[src/rtl/bt_cmd_ctrl.sv]
// Bluetooth command decoder: turns strobed UART bytes into track index,
// packed L/R attenuation, mute state and ack/error/track-change pulses.
module bt_cmd_ctrl #(
    parameter int         NUM_TRACKS  = 4,
    parameter int         TRACK_W     = 4,
    parameter logic [7:0] VOL_STEP    = 8'h10,
    parameter logic [7:0] VOL_MAX     = 8'hF0,
    parameter logic [7:0] VOL_RST     = 8'h20,
    parameter logic [7:0] MUTE_VAL    = 8'hFE,
    parameter int         HOLDOFF     = 5000000,
    parameter int         ARG_TIMEOUT = 50000000
) (
    input  logic               CLK,
    input  logic               RST,
    input  logic [7:0]         rx_data,
    input  logic               rx_valid,
    output logic [15:0]        vol,
    output logic [TRACK_W-1:0] CURRENT,
    output logic               track_chg,
    output logic               cmd_ack,
    output logic               cmd_err,
    output logic               muted
);

    typedef enum logic {IDLE, WAIT_ARG} state_t;

    localparam logic [7:0]         TRK_HI   = 8'(8'hA0 + NUM_TRACKS);
    localparam logic [TRACK_W-1:0] TRK_LAST = TRACK_W'(NUM_TRACKS - 1);
    localparam logic [31:0]        HO_LOAD  = 32'(HOLDOFF - 1);
    localparam logic [31:0]        TO_LAST  = 32'(ARG_TIMEOUT - 1);

    state_t             state_q, state_d;
    logic [TRACK_W-1:0] cur_q, cur_d;
    logic [7:0]         vl_q, vl_d, vr_q, vr_d;
    logic               muted_q, muted_d;
    logic [15:0]        vol_q, vol_d;
    logic [31:0]        ho_q, ho_d, to_q, to_d;
    logic               chg_q, chg_d, ack_q, ack_d, err_q, err_d;
    logic               step_ok;

    // 9-bit arithmetic: the borrow/carry bit flags saturation.
    function automatic logic [7:0] vol_dn(input logic [7:0] v);
        logic [8:0] s;
        s = {1'b0, v} - {1'b0, VOL_STEP};
        return s[8] ? 8'h00 : s[7:0];
    endfunction

    function automatic logic [7:0] vol_up(input logic [7:0] v);
        logic [8:0] s;
        s = {1'b0, v} + {1'b0, VOL_STEP};
        return (s > {1'b0, VOL_MAX}) ? VOL_MAX : s[7:0];
    endfunction

    assign step_ok = (ho_q == 32'd0);

    always_comb begin
        state_d = state_q;
        cur_d   = cur_q;
        vl_d    = vl_q;
        vr_d    = vr_q;
        muted_d = muted_q;
        ho_d    = (ho_q != 32'd0) ? ho_q - 32'd1 : ho_q;
        to_d    = to_q;
        chg_d   = 1'b0;
        ack_d   = 1'b0;
        err_d   = 1'b0;
        case (state_q)
            IDLE: begin
                if (rx_valid) begin
                    if (rx_data >= 8'hA1 && rx_data <= TRK_HI) begin
                        cur_d = TRACK_W'(rx_data - 8'hA1);
                        chg_d = 1'b1;
                        ack_d = 1'b1;
                    end else if (rx_data[7:4] == 4'hA) begin
                        err_d = 1'b1;
                    end else begin
                        case (rx_data)
                            8'hB1: if (step_ok) begin
                                cur_d = (cur_q == '0) ? TRK_LAST : cur_q - TRACK_W'(1);
                                chg_d = 1'b1;
                                ack_d = 1'b1;
                                ho_d  = HO_LOAD;
                            end
                            8'hB2: if (step_ok) begin
                                cur_d = (cur_q == TRK_LAST) ? '0 : cur_q + TRACK_W'(1);
                                chg_d = 1'b1;
                                ack_d = 1'b1;
                                ho_d  = HO_LOAD;
                            end
                            8'hB3: if (step_ok) begin
                                vl_d  = vol_dn(vl_q);
                                vr_d  = vol_dn(vr_q);
                                ack_d = 1'b1;
                                ho_d  = HO_LOAD;
                            end
                            8'hB4: if (step_ok) begin
                                vl_d  = vol_up(vl_q);
                                vr_d  = vol_up(vr_q);
                                ack_d = 1'b1;
                                ho_d  = HO_LOAD;
                            end
                            8'hB0: begin
                                muted_d = ~muted_q;
                                ack_d   = 1'b1;
                            end
                            8'hC1: begin
                                state_d = WAIT_ARG;
                                to_d    = 32'd0;
                            end
                            8'h00: ;
                            default: err_d = 1'b1;
                        endcase
                    end
                end
            end
            WAIT_ARG: begin
                // A byte arriving on the timeout cycle still counts as the argument.
                if (rx_valid) begin
                    vl_d    = (rx_data > VOL_MAX) ? VOL_MAX : rx_data;
                    vr_d    = (rx_data > VOL_MAX) ? VOL_MAX : rx_data;
                    ack_d   = 1'b1;
                    state_d = IDLE;
                end else if (to_q == TO_LAST) begin
                    err_d   = 1'b1;
                    state_d = IDLE;
                end else begin
                    to_d = to_q + 32'd1;
                end
            end
            default: state_d = IDLE;
        endcase
        vol_d = muted_d ? {MUTE_VAL, MUTE_VAL} : {vl_d, vr_d};
    end

    always_ff @(posedge CLK or negedge RST) begin
        if (!RST) begin
            state_q <= IDLE;
            cur_q   <= '0;
            vl_q    <= VOL_RST;
            vr_q    <= VOL_RST;
            muted_q <= 1'b0;
            vol_q   <= {VOL_RST, VOL_RST};
            ho_q    <= 32'd0;
            to_q    <= 32'd0;
            chg_q   <= 1'b0;
            ack_q   <= 1'b0;
            err_q   <= 1'b0;
        end else begin
            state_q <= state_d;
            cur_q   <= cur_d;
            vl_q    <= vl_d;
            vr_q    <= vr_d;
            muted_q <= muted_d;
            vol_q   <= vol_d;
            ho_q    <= ho_d;
            to_q    <= to_d;
            chg_q   <= chg_d;
            ack_q   <= ack_d;
            err_q   <= err_d;
        end
    end

    assign vol       = vol_q;
    assign CURRENT   = cur_q;
    assign track_chg = chg_q;
    assign cmd_ack   = ack_q;
    assign cmd_err   = err_q;
    assign muted     = muted_q;

endmodule

[config.mk]
export PLATFORM = asap7
export DESIGN_NAME = bt_cmd_ctrl
export DESIGN_NICKNAME = d
export VERILOG_FILES = /design/src/rtl/bt_cmd_ctrl.sv
export SDC_FILE = /design/constraint.sdc
export NUM_CORES = 1
export LEC_CHECK = 0
export CORE_MARGIN = 1.2
export CORE_UTILIZATION = 53
export CORNER = BC
export CTS_BUF_LIST = BUFx16f_ASAP7_75t_R
export DETAILED_ROUTE_END_ITERATION = 10
export DONT_BUFFER_PORTS = 1
export GPL_ROUTABILITY_DRIVEN = 0
export PLACE_DENSITY = 0.69
export SETUP_SLACK_MARGIN = 5.0
export SLEW_MARGIN = 20
export SYNTH_ARGS = -nofsm -noshare
export SYNTH_HDL_FRONTEND = slang
export SYNTH_SLANG_ARGS = --single-unit
export TNS_END_PERCENT = 30
[constraint.sdc]
# times in ps, capacitances in fF
create_clock -name CLK -period 250 [get_ports CLK]
set_input_delay 62.5 -clock CLK [delete_from_list [all_inputs] [get_ports CLK]]
set_output_delay 62.5 -clock CLK [all_outputs]
set_load 5 [all_outputs]
==> out/results.txt, run 1 <==
Max Clock Freq: 4.20 GHz
Post-Place Worst Slack: -0.592 ps
Starting Density: 54.8%
Worst Setup End Kind: register
Syn Inst Count: 619
FF-to-FF setup slack: 12 ps
Tcrit/Tclk final: 95.3%
std cell rows: 47
DR pass1 iterations: 4
via count: 6291
Antenna diodes: 0
post-route ant nets: 0
Required @ worst endpoint: 274 ps
Post-Syn Area per Cell: 0.146 um^2
VDD IR-drop max: 7.10 mV
hold_buf cts: 0
clock root buffer: BUFx16f
Final setup viols: 0
Total Power: 1920 uW
H-tree Lvls: 3
GRT Overall Usage: 8.87%
total gr overflow: 0
routed wl M3: 900 um
final net count: 751
Worst Max-Slew Pin Slew: 197 ps
clk buf depth: 2
RSZ-0062 raised after global routing: true
Worst path slowest cell: DFFASRHQNx1
max-cap viol count: 0
first-pass GRT wire length: 2.83 mm
chip width: 15.5 um
via/cell ratio: 7.50
placed cell area: 98.5 um^2
M2 Routed Length: 622 um
Worst R2R Start: ho_q[1]
post-layout min period: 238 ps
Synth cell types: 44
DIE AREA: 239 um^2
Max-Slew Margin vs Limit: 38.5%
Final Hold Viols: 0
crit path kind: reg2reg
design area: 102 um^2
total clock sinks: 105
FF/Latch Area: 39.8 um^2
routed len/inst: 2.05 um
synthesis-stage register bit count: 105
worst hold slack: 8.49 ps
Hold WC Path Type: in2async
Final HPWL DP: 1.25 mm
Top FF cell, synth: DFFASRHQNx1
DRC violations left: 0
largest net degree at the start of global routing: 106
Leak: 0.0533 uW
reg-to-reg endpoint: CURRENT[0]
routed wl M4: 156 um
Cell Pwr Density: 18800 nW/um^2
CORE AREA: 165 um^2
CP Launch Type: register
Die Ht: 15.5 um
asr flop ratio synth: 100%
boundary pin count: 35
status: complete, no violations
clock slew at reported path FFs: 10 ps
total clock buffers created by CTS: 9
sequential fraction of the synthesis area: 44.0%
vias in the first global route: 5722
CP arrival: 262 ps
Clk Latency, worst-skew pair: 39 ps
worst r2r path cells: 8
Post-Syn Area: 90.5 um^2
multi-input logic area: 45.6 um^2
Final Skew: 3.44 ps
number of port buffers: 0
share of layout cells above drive strength 1: 23.2%
worst stage delay on the critical path: 54 ps
worst setup margin: 11.7 ps
initial drt markers: 249
Synth-to-Final Area Change: 12.7%
maximum fanout along the worst path: 5
Routed WL: 1.72 mm
Yosys warnings: 1
Final Max Tran Viols: 0
filler cell count: 822
CTS tree: built
crit-path cells: AND5x1 -> AND3x1 -> BUFx3 -> AND4x1 -> BUFx3 -> AND4x1 -> AOI21x1 -> OAI22x1
## cells in the mapped netlist, types with 14 or more instances
master / count / area [um^2]
AOI21x1: 18 / 2.10
OA211x2: 16 / 1.87
OR2x2: 30 / 2.62
AND4x1: 34 / 3.47
AND3x1: 47 / 4.11
AND2x2: 32 / 2.80
OAI21x1: 18 / 2.10
INVx1: 63 / 2.76
BUFx2: 22 / 1.60
OR4x1: 14 / 1.43
AO21x1: 25 / 2.19
NAND2x1: 31 / 2.71
OR3x1: 37 / 3.24
DFFASRHQNx1: 105 / 39.8
## layer usage
layer	global-route usage, %	share of wire, %	vias to the layer above
M7	0	0	-
M3	18.4	52	393
M6	0	0	0
M5	1.86	2.3	0
M2	20.2	36	3534
M1	-	-	2320
M4	2.58	9.1	44
## flip-flops by register name, summed over array words and instances, names as in the netlist
signal	flops
CURRENT	4
cmd_ack	1
cmd_err	1
ho_q	32
muted	1
state_q	1
to_q	32
track_chg	1
vl_q	8
vol	16
vr_q	8
## repair_timing
action / in CTS / in global routing
endpoints found under the setup margin: 0 / 9
setup buffers: 0 / 0
resized for setup: 0 / 1
## placed cells by master, fill, tap and decap left out, drive strengths merged, types with 18 or more instances in the layout
master / count
XNOR2: 23
OAI21: 18
AND4: 36
AND3: 48
TIEHI: 105
DFFASRHQN: 105
OR3: 37
OR2: 30
AND2: 34
INV: 71
NAND2: 31
AO21: 25
BUF: 43
AOI21: 18
## layout make-up
cell class | count | share of cell area (%)
Clock inverter | 7 | 0.458
Clock buffer | 9 | 2.83
Sequential cell | 105 | 39.1
Timing Repair Buffer | 34 | 2.92
Tie cell | 105 | 4.51
Tap cell | 94 | 2.69
Multi-Input combinational cell | 421 | 44.8
Inverter | 64 | 2.76
## power breakdown
group / leakage [uW] / switching (uW) / internal [uW] / total [uW]
clock: 0.00323 / 253 / 338 / 590
sequential: 0.0118 / 125 / 651 / 776
combinational: 0.0383 / 276 / 276 / 552
total: 0.0533 / 653 / 1270 / 1920
## cell families after synthesis
group / synth area share (%)
compound gates: 15.6
other cells: 0.0483
flops: 44.0
buf+inv: 5.53
simple gates: 29.2
xor+xnor: 5.67
## metrics by stage
| step | setup TNS [ps] | util, % | instances |
|---|---|---|---|
| after floorplan | -0.661 | - | 723 |
| after global placement | 0 | 59.7 | 823 |
| after detailed placement | -1.11 | 59.7 | 823 |
| after CTS | 0 | 61.7 | 839 |
| after global routing | 0 | 61.7 | 839 |
| final | 0 | 61.7 | 839 |
## worst max-delay path, delay by kind of cell, from the launching register on
| kind | cells | cell delay [ps] |
|---|---|---|
| AND/OR/NAND/NOR | 4 | 113 |
| flip-flops | 1 | 54 |
| buffers and inverters | 2 | 34 |
| AO/OA/AOI/OAI | 2 | 21 |
## how the worst max path moves through the flow
stage	from	endpoint	slack [ps]	cells past startpoint
after floorplan	ho_q[20]	ho_q[23]	-0.6	7
after global placement	rx_data[5]	to_q[31]	0.5	6
after CTS	ho_q[1]	CURRENT[3]	8	6
final	ho_q[1]	CURRENT[0]	12	8
after global routing	ho_q[1]	CURRENT[0]	3	8
after detailed placement	rx_data[2]	to_q[25]	-0.6	7
Power figures use the tool's default switching activity.
==> run 2, diff against run 1 <==
--- a/config.mk
+++ b/config.mk
@@ -5,6 +5,7 @@
 export SDC_FILE = /design/constraint.sdc
 export NUM_CORES = 1
 export LEC_CHECK = 0
+export ABC_AREA = 1
 export CORE_MARGIN = 1.2
 export CORE_UTILIZATION = 53
 export CORNER = BC
@@ -12,7 +13,7 @@
 export DETAILED_ROUTE_END_ITERATION = 10
 export DONT_BUFFER_PORTS = 1
 export GPL_ROUTABILITY_DRIVEN = 0
-export PLACE_DENSITY = 0.69
+export PLACE_DENSITY_LB_ADDON = 0.05
 export SETUP_SLACK_MARGIN = 5.0
 export SLEW_MARGIN = 20
 export SYNTH_ARGS = -nofsm -noshare
==> run 2 against run 1 <==
Effect of this change:
- final cell count is 23% higher
- die area rose by 10%
- sequential power fell by 28%
- critical endpoint is now to_q[18]
==> out/results.txt, run 2 <==
status: complete, no violations
Worst Setup End Kind: register
asr flop ratio synth: 100% (unchanged)
clk buf depth: 2 (unchanged)
M3 usage: 20.4% (+2.0 points)
Syn Inst Count: 775 (+25%)
first-pass GRT wire length: 3.11 mm (+9.9%)
via count: 6768 (+7.6%)
via/cell ratio: 6.58 (-12%)
DRC violations left: 0 (unchanged)
fraction of the mapped netlist area in adder cells: 0% (unchanged)
worst stage delay on the critical path: 46 ps (-7 ps)
H-tree Lvls: 3 (unchanged)
total gr overflow: 0 (unchanged)
post-route ant nets: 0 (unchanged)
clock root buffer: BUFx16f
M4 usage: 2.02% (-0.56 points)
DR pass1 iterations: 4 (unchanged)
Clk Latency, worst-skew pair: 39 ps (about the same)
Cell Pwr Density: 13100 nW/um^2 (-30%)
commonest non-fill, non-tap cell in the layout: INVx1
Routed WL: 1.90 mm (+10%)
RSZ-0062 raised after global routing: true
sequential fraction of the synthesis area: 39.3% (-4.7 points)
share of layout cells above drive strength 1: 17.8% (-5.5 points)
worst hold slack: 7.09 ps (-1.41 ps)
Total Power: 1520 uW (-21%)
Max Clock Freq: 4.16 GHz (-0.85%)
std cell rows: 50 (+6.4%)
chip width: 16.2 um (+4.9%)
Worst path slowest cell: DFFASRHQNx1
Required @ worst endpoint: 276 ps (+2 ps)
leading area contributor after synthesis: DFFASRHQNx1
CP arrival: 266 ps (+4 ps)
Post-Syn Area per Cell: 0.131 um^2 (-11%)
Tcrit/Tclk final: 96.1% (+0.82 points)
synth cell count leaders: 120 x INVx1, 120 x NAND2x1, 105 x DFFASRHQNx1
GR peak layer: M3
final net count: 935 (+25%)
CP most frequent cell: NOR2x1
most frequent cells in the layout: 121 x INVx1, 119 x NAND2x1, 105 x DFFASRHQNx1, 105 x TIEHIx1, 95 x NOR2x1
final core utilization: 62.3% (+0.56 points)
Worst Max-Slew Pin Slew: 131 ps (-65.3 ps)
post-synthesis compound-gate area fraction: 17.8% (+2.2 points)
Final Hold Viols: 0 (unchanged)
largest net degree at the start of global routing: 106 (unchanged)
total clock sinks: 105 (unchanged)
Die Ht: 16.2 um (+4.9%)
crit-path cells: NOR2x1 -> NAND2x1 -> NOR2x1 -> NAND3x1 -> OAI21x1 -> NAND2x2 -> BUFx6f -> NAND2x1 -> NOR2x1 -> OA21x2
Max-Slew Margin vs Limit: 58.9% (+20 points)
Top FF cell, synth: DFFASRHQNx1
GRT Overall Usage: 9.06% (+0.19 points)
worst path bufs/invs: 1 (-1)
Yosys warnings: 1 (unchanged)
Antenna diodes: 0 (unchanged)
Leak: 0.0650 uW (+22%)
setup_tns: 0 ps (unchanged)
initial drt markers: 101 (-59%)
Simple-Gate Fraction of Synth Area: 32.7% (+3.6 points)
Synth cell types: 36 (-18%)
synthesis-stage register bit count: 105 (unchanged)
M2 Usage GRT: 19.1% (-1.1 points)
Final Max Tran Viols: 0 (unchanged)
CTS tree: built
filler cell count: 1053 (+28%)
Starting Density: 54.4% (-0.33 points)
placed cell area: 111 um^2 (+13%)
CORE AREA: 186 um^2 (+13%)
boundary pin count: 35 (unchanged)
post-layout min period: 240 ps (+2.04 ps)
routed len/inst: 1.84 um (-10%)
Hold WC Path Type: in2async
VDD IR-drop max: 5.13 mV (-28%)
total clock buffers created by CTS: 9 (unchanged)
max-cap viol count: 0 (unchanged)
design area: 116 um^2 (+14%)
crit path kind: reg2reg
clock slew at reported path FFs: 11 ps (about the same)
maximum fanout along the worst path: 10 (+5)
XOR/XNOR Fraction of Synth Area: 3.17% (-2.5 points)
Synth top area share: 39.3% (-4.7 points)
number of port buffers: 0 (unchanged)
top cells by area, synth: DFFASRHQNx1 39%, NAND2x1 10%, NOR2x1 8.3%, OAI21x1 6.2%, AOI21x1 5.2%
Final HPWL DP: 1.48 mm (+18%)
cell family with most CP delay: simple AND/OR/NAND/NOR gates
hold_buf cts: 0 (unchanged)
DIE AREA: 263 um^2 (+10%)
Synth-to-Final Area Change: 14.4%
Final Skew: 3.99 ps (+0.545 ps)
Post-Syn Area: 101 um^2 (+12%)
Final setup viols: 0 (unchanged)
CP Launch Type: register
vias in the first global route: 6441 (+13%)
combinational family with the most area after synthesis: simple AND/OR/NAND/NOR gates
[run 2: cell type report]
| type | instances | area (um^2) | share of cell area [%] |
|---|---|---|---|
| flip-flops and latches | 105 | 39.8 | 34.4 |
| multi-input cells | 526 | 54.5 | 47.0 |
| well taps | 100 | 2.92 | 2.52 |
| clock inverters | 7 | 0.758 | 0.655 |
| clock buffers | 9 | 2.89 | 2.49 |
| inverters | 127 | 5.73 | 4.95 |
| tie cells | 105 | 4.59 | 3.97 |
| repair buffers | 50 | 4.61 | 3.98 |
[run 2: logic make-up (layout without fill, tap and decap cells)]
kind of cell,count (synthesis),count (layout)
and+or+nand+nor,341,341
DFF,105,105
buffers and inverters,143,193
xor gates and xnor gates,20,20
AOI/OAI and AO/OA,165,165
other,1,105
[run 2: timing repair]
action                                 CTS  global route
gates resized for setup                  0             2
endpoints found under the hold margin    0             0
setup buffers                            1             4
pin swaps                                0             4
setup endpoints to repair                6            23
[run 2: power breakdown]
group | switching (uW) | total, uW | internal, uW
Combinational | 225 | 356 | 131
Clock | 261 | 603 | 342
Sequential | 45.6 | 562 | 517
[run 2: per-stage QoR]
step	setup WS, ps	std cells
finish	9.68	1029
global route	0.396	1029
CTS	7.11	1025
detailed placement	6.69	1008
global placement	9.55	1008
floorplan	12.4	879
[run 2: per-layer routing]
metal  vias to the layer above  routed length [um]
M6                           0                   0
M1                        2642                   -
M4                          51                 109
M3                         299                1050
M7                           -                   0
M2                        3776                 695
M5                           0                  45
[run 2: path summary, 6_finish.rpt]
check                           startpoint  cells after the start  slack (ps)        to
worst min register to register     to_q[6]                      1          40   to_q[6]
worst max-delay path              to_q[22]                     10          10  to_q[18]
min in group CLK                rx_data[7]                      2          31   vr_q[7]
max in group asynchronous              RST                      0         185   vl_q[5]
worst max register to register    to_q[22]                     10          10  to_q[18]
worst min-delay path                   RST                      0           7  ho_q[28]
==> run 3, diff against run 2 <==
--- a/config.mk
+++ b/config.mk
@@ -6,7 +6,7 @@
 export NUM_CORES = 1
 export LEC_CHECK = 0
 export ABC_AREA = 1
-export CORE_MARGIN = 1.2
+export CORE_MARGIN = 1
 export CORE_UTILIZATION = 53
 export CORNER = BC
 export CTS_BUF_LIST = BUFx16f_ASAP7_75t_R
==> run 3 against run 2 <==
Effect of this change:
- routed wire length fell by 1.4%
- final area barely moved
- critical path depth did not move
- die area fell by 4.9%
- combinational power rose by 1%
- clock power rose by 3%
- clock skew barely moved
- hold slack got worse by 1.3 ps
- sequential share of layout area barely moved
- sequential power barely moved
- largest cell class unchanged
- first-iteration DRC count rose by 4.0%
==> out/results.txt, run 3 (synthesis results as in run 2) <==
status: complete, no violations
NetSw: 545 uW (+2.5%)
worst r2r path cells: 10 (unchanged)
Clk pwr share: 40.3% (+0.7 points)
post-route ant nets: 0 (unchanged)
Routed WL: 1.87 mm (-1.4%)
Starting Density: 54.4% (unchanged)
CTS tree: built
clock root buffer: BUFx16f
DRC violations left: 0 (unchanged)
Max Clock Freq: 4.13 GHz (-0.80%)
CP Launch Type: register
commonest non-fill, non-tap cell in the layout: INVx1
VDD IR-drop max: 5.87 mV (+14%)
H-tree Lvls: 3 (unchanged)
Antenna diodes: 0 (unchanged)
number of port buffers: 0 (unchanged)
most frequent cells in the layout: 121 x INVx1, 119 x NAND2x1, 105 x DFFASRHQNx1, 105 x TIEHIx1, 95 x NOR2x1
dpl cells: 1007 (-0.099%)
Leak: 0.0649 uW (about the same)
Final Max Tran Viols: 0 (unchanged)
Hold WC Path Type: in2async
total gr overflow: 0 (unchanged)
Final setup viols: 0 (unchanged)
std cell rows: 50 (unchanged)
combinational power share: 23.4% (about the same)
Die Ht: 15.8 um (-2.5%)
Required @ worst endpoint: 276 ps (about the same)
Worst Max-Slew Pin Slew: 136 ps (+4.41 ps)
Tcrit/Tclk final: 96.9% (+0.77 points)
clk buf depth: 2 (unchanged)
largest net degree at the start of global routing: 106 (unchanged)
Net Sw Frac: 35.4% (+0.38 points)
routed len/inst: 1.82 um (-1.3%)
clock slew at reported path FFs: 11 ps (about the same)
FF/Latch Area: 39.8 um^2 (unchanged)
initial drt markers: 105 (+4.0%)
post-layout min period: 242 ps (+1.93 ps)
max-cap viol count: 0 (unchanged)
DIE AREA: 250 um^2 (-4.9%)
total clock sinks: 105 (unchanged)
via/cell ratio: 6.51 (-1.0%)
final net count: 934 (-0.11%)
Internal: 997 uW (+0.80%)
via count: 6691 (-1.1%)
crit path kind: reg2reg
CORE AREA: 186 um^2 (unchanged)
filler cell count: 1019 (-3.2%)
multi-input logic area: 54.5 um^2 (about the same)
Seq pwr share: 36.4% (-0.5 points)
Cell Pwr Density: 13300 nW/um^2 (+1.4%)
final non-filler cell total: 1028 (-0.097%)
setup_tns: 0 ps (unchanged)
RSZ-0062 raised after global routing: true
chip width: 15.8 um (-2.5%)
Max-Slew Margin vs Limit: 57.6% (-1.4 points)
Clk Latency, worst-skew pair: 40 ps (about the same)
boundary pin count: 35 (unchanged)
Final HPWL DP: 1.47 mm (-1.1%)
DR pass1 iterations: 4 (unchanged)
Final Hold Viols: 0 (unchanged)
share of layout cells above drive strength 1: 17.8% (+0.019 points)
Synth-to-Final Area Change: 14.3% (about the same)
vias in the first global route: 6326 (-1.8%)
CP arrival: 268 ps (+2 ps)
maximum fanout along the worst path: 7 (-3)
GRT Overall Usage: 9.47% (+0.42 points)
first-pass GRT wire length: 3.04 mm (-2.1%)
Worst Setup End Kind: register
Final Skew: 3.98 ps (-0.00356 ps)
total clock buffers created by CTS: 9 (unchanged)
-- run 3: critical path, stage by stage, from the launching register on --
cell and delay (ps):
DFFASRHQNx1 51, NAND2x2 15, NOR2x1 15, NAND2x1 17
NOR2x2 18, NAND2x1 30, AND2x2 20, NAND2x1 12
NOR2x1 15, NAND2x1 9, XOR2x2 24
-- run 3: through the flow --
| stage | cell area (um^2) | util, % | power, uW | hold WS [ps] | setup slack, ps |
|---|---|---|---|---|---|
| 2_1_floorplan | 106 | - | 883 | 36.7 | 12.4 |
| 3_3_place_gp | 111 | 59.9 | 923 | 39.3 | 9.42 |
| 3_5_place_dp | 111 | 59.9 | 926 | 39.5 | 6.21 |
| 4_1_cts | 115 | 62.0 | 1550 | 3.03 | 5.15 |
| 5_1_grt | 116 | 62.3 | 1580 | 4.06 | 0.829 |
| 6_report | 116 | 62.3 | 1540 | 5.74 | 7.75 |
-- run 3: what timing repair did --
| item | 4_1_cts | 5_1_grt |
|---|---|---|
| endpoints found under the setup margin | 4 | 25 |
| gates resized for setup | 0 | 3 |
| hold buffers | 0 | 0 |
| pin swaps | 1 | 4 |
| setup buffers | 1 | 4 |
-- run 3: final timing paths --
kind | startpoint | endpoint | slack [ps]
min in group CLK | rx_data[7] | vr_q[7] | 28
worst max register to register | ho_q[13] | ho_q[7] | 8
worst min register to register | to_q[16] | to_q[16] | 39
worst min-delay path | RST | ho_q[13] | 6
max in group asynchronous | RST | vl_q[5] | 185
worst max-delay path | ho_q[13] | ho_q[7] | 8
-- run 3: per-layer routing --
layer  wire length (um)  up-vias  track usage [%]  part of all wire (%)
M1                    -     2640                -                     -
M2                  677     3754             19.9                    36
M3                 1020      250             21.4                    55
M4                  114       47             2.07                   6.1
M5                   54        0             2.48                   2.9
M6                    0        0                0                     0
M7                    0        -                0                     0
-- run 3: layout make-up --
cell class,instances,area share (%)
Clock buffer,9,2.49
Clock inverter,7,0.756
Inverter,127,4.95
Multi-Input combinational cell,526,47.1
Sequential cell,105,34.4
Tap cell,100,2.52
Tie cell,105,3.97
Timing Repair Buffer,49,3.85
-- run 3: power groups by stage --
stage / Clock, uW / Sequential (uW) / Combinational, uW
2_1_floorplan: 0 / 568 / 314
3_3_place_gp: 0 / 570 / 354
3_5_place_dp: 0 / 570 / 357
4_1_cts: 630 / 561 / 357
5_1_grt: 645 / 563 / 376
6_report: 621 / 561 / 360
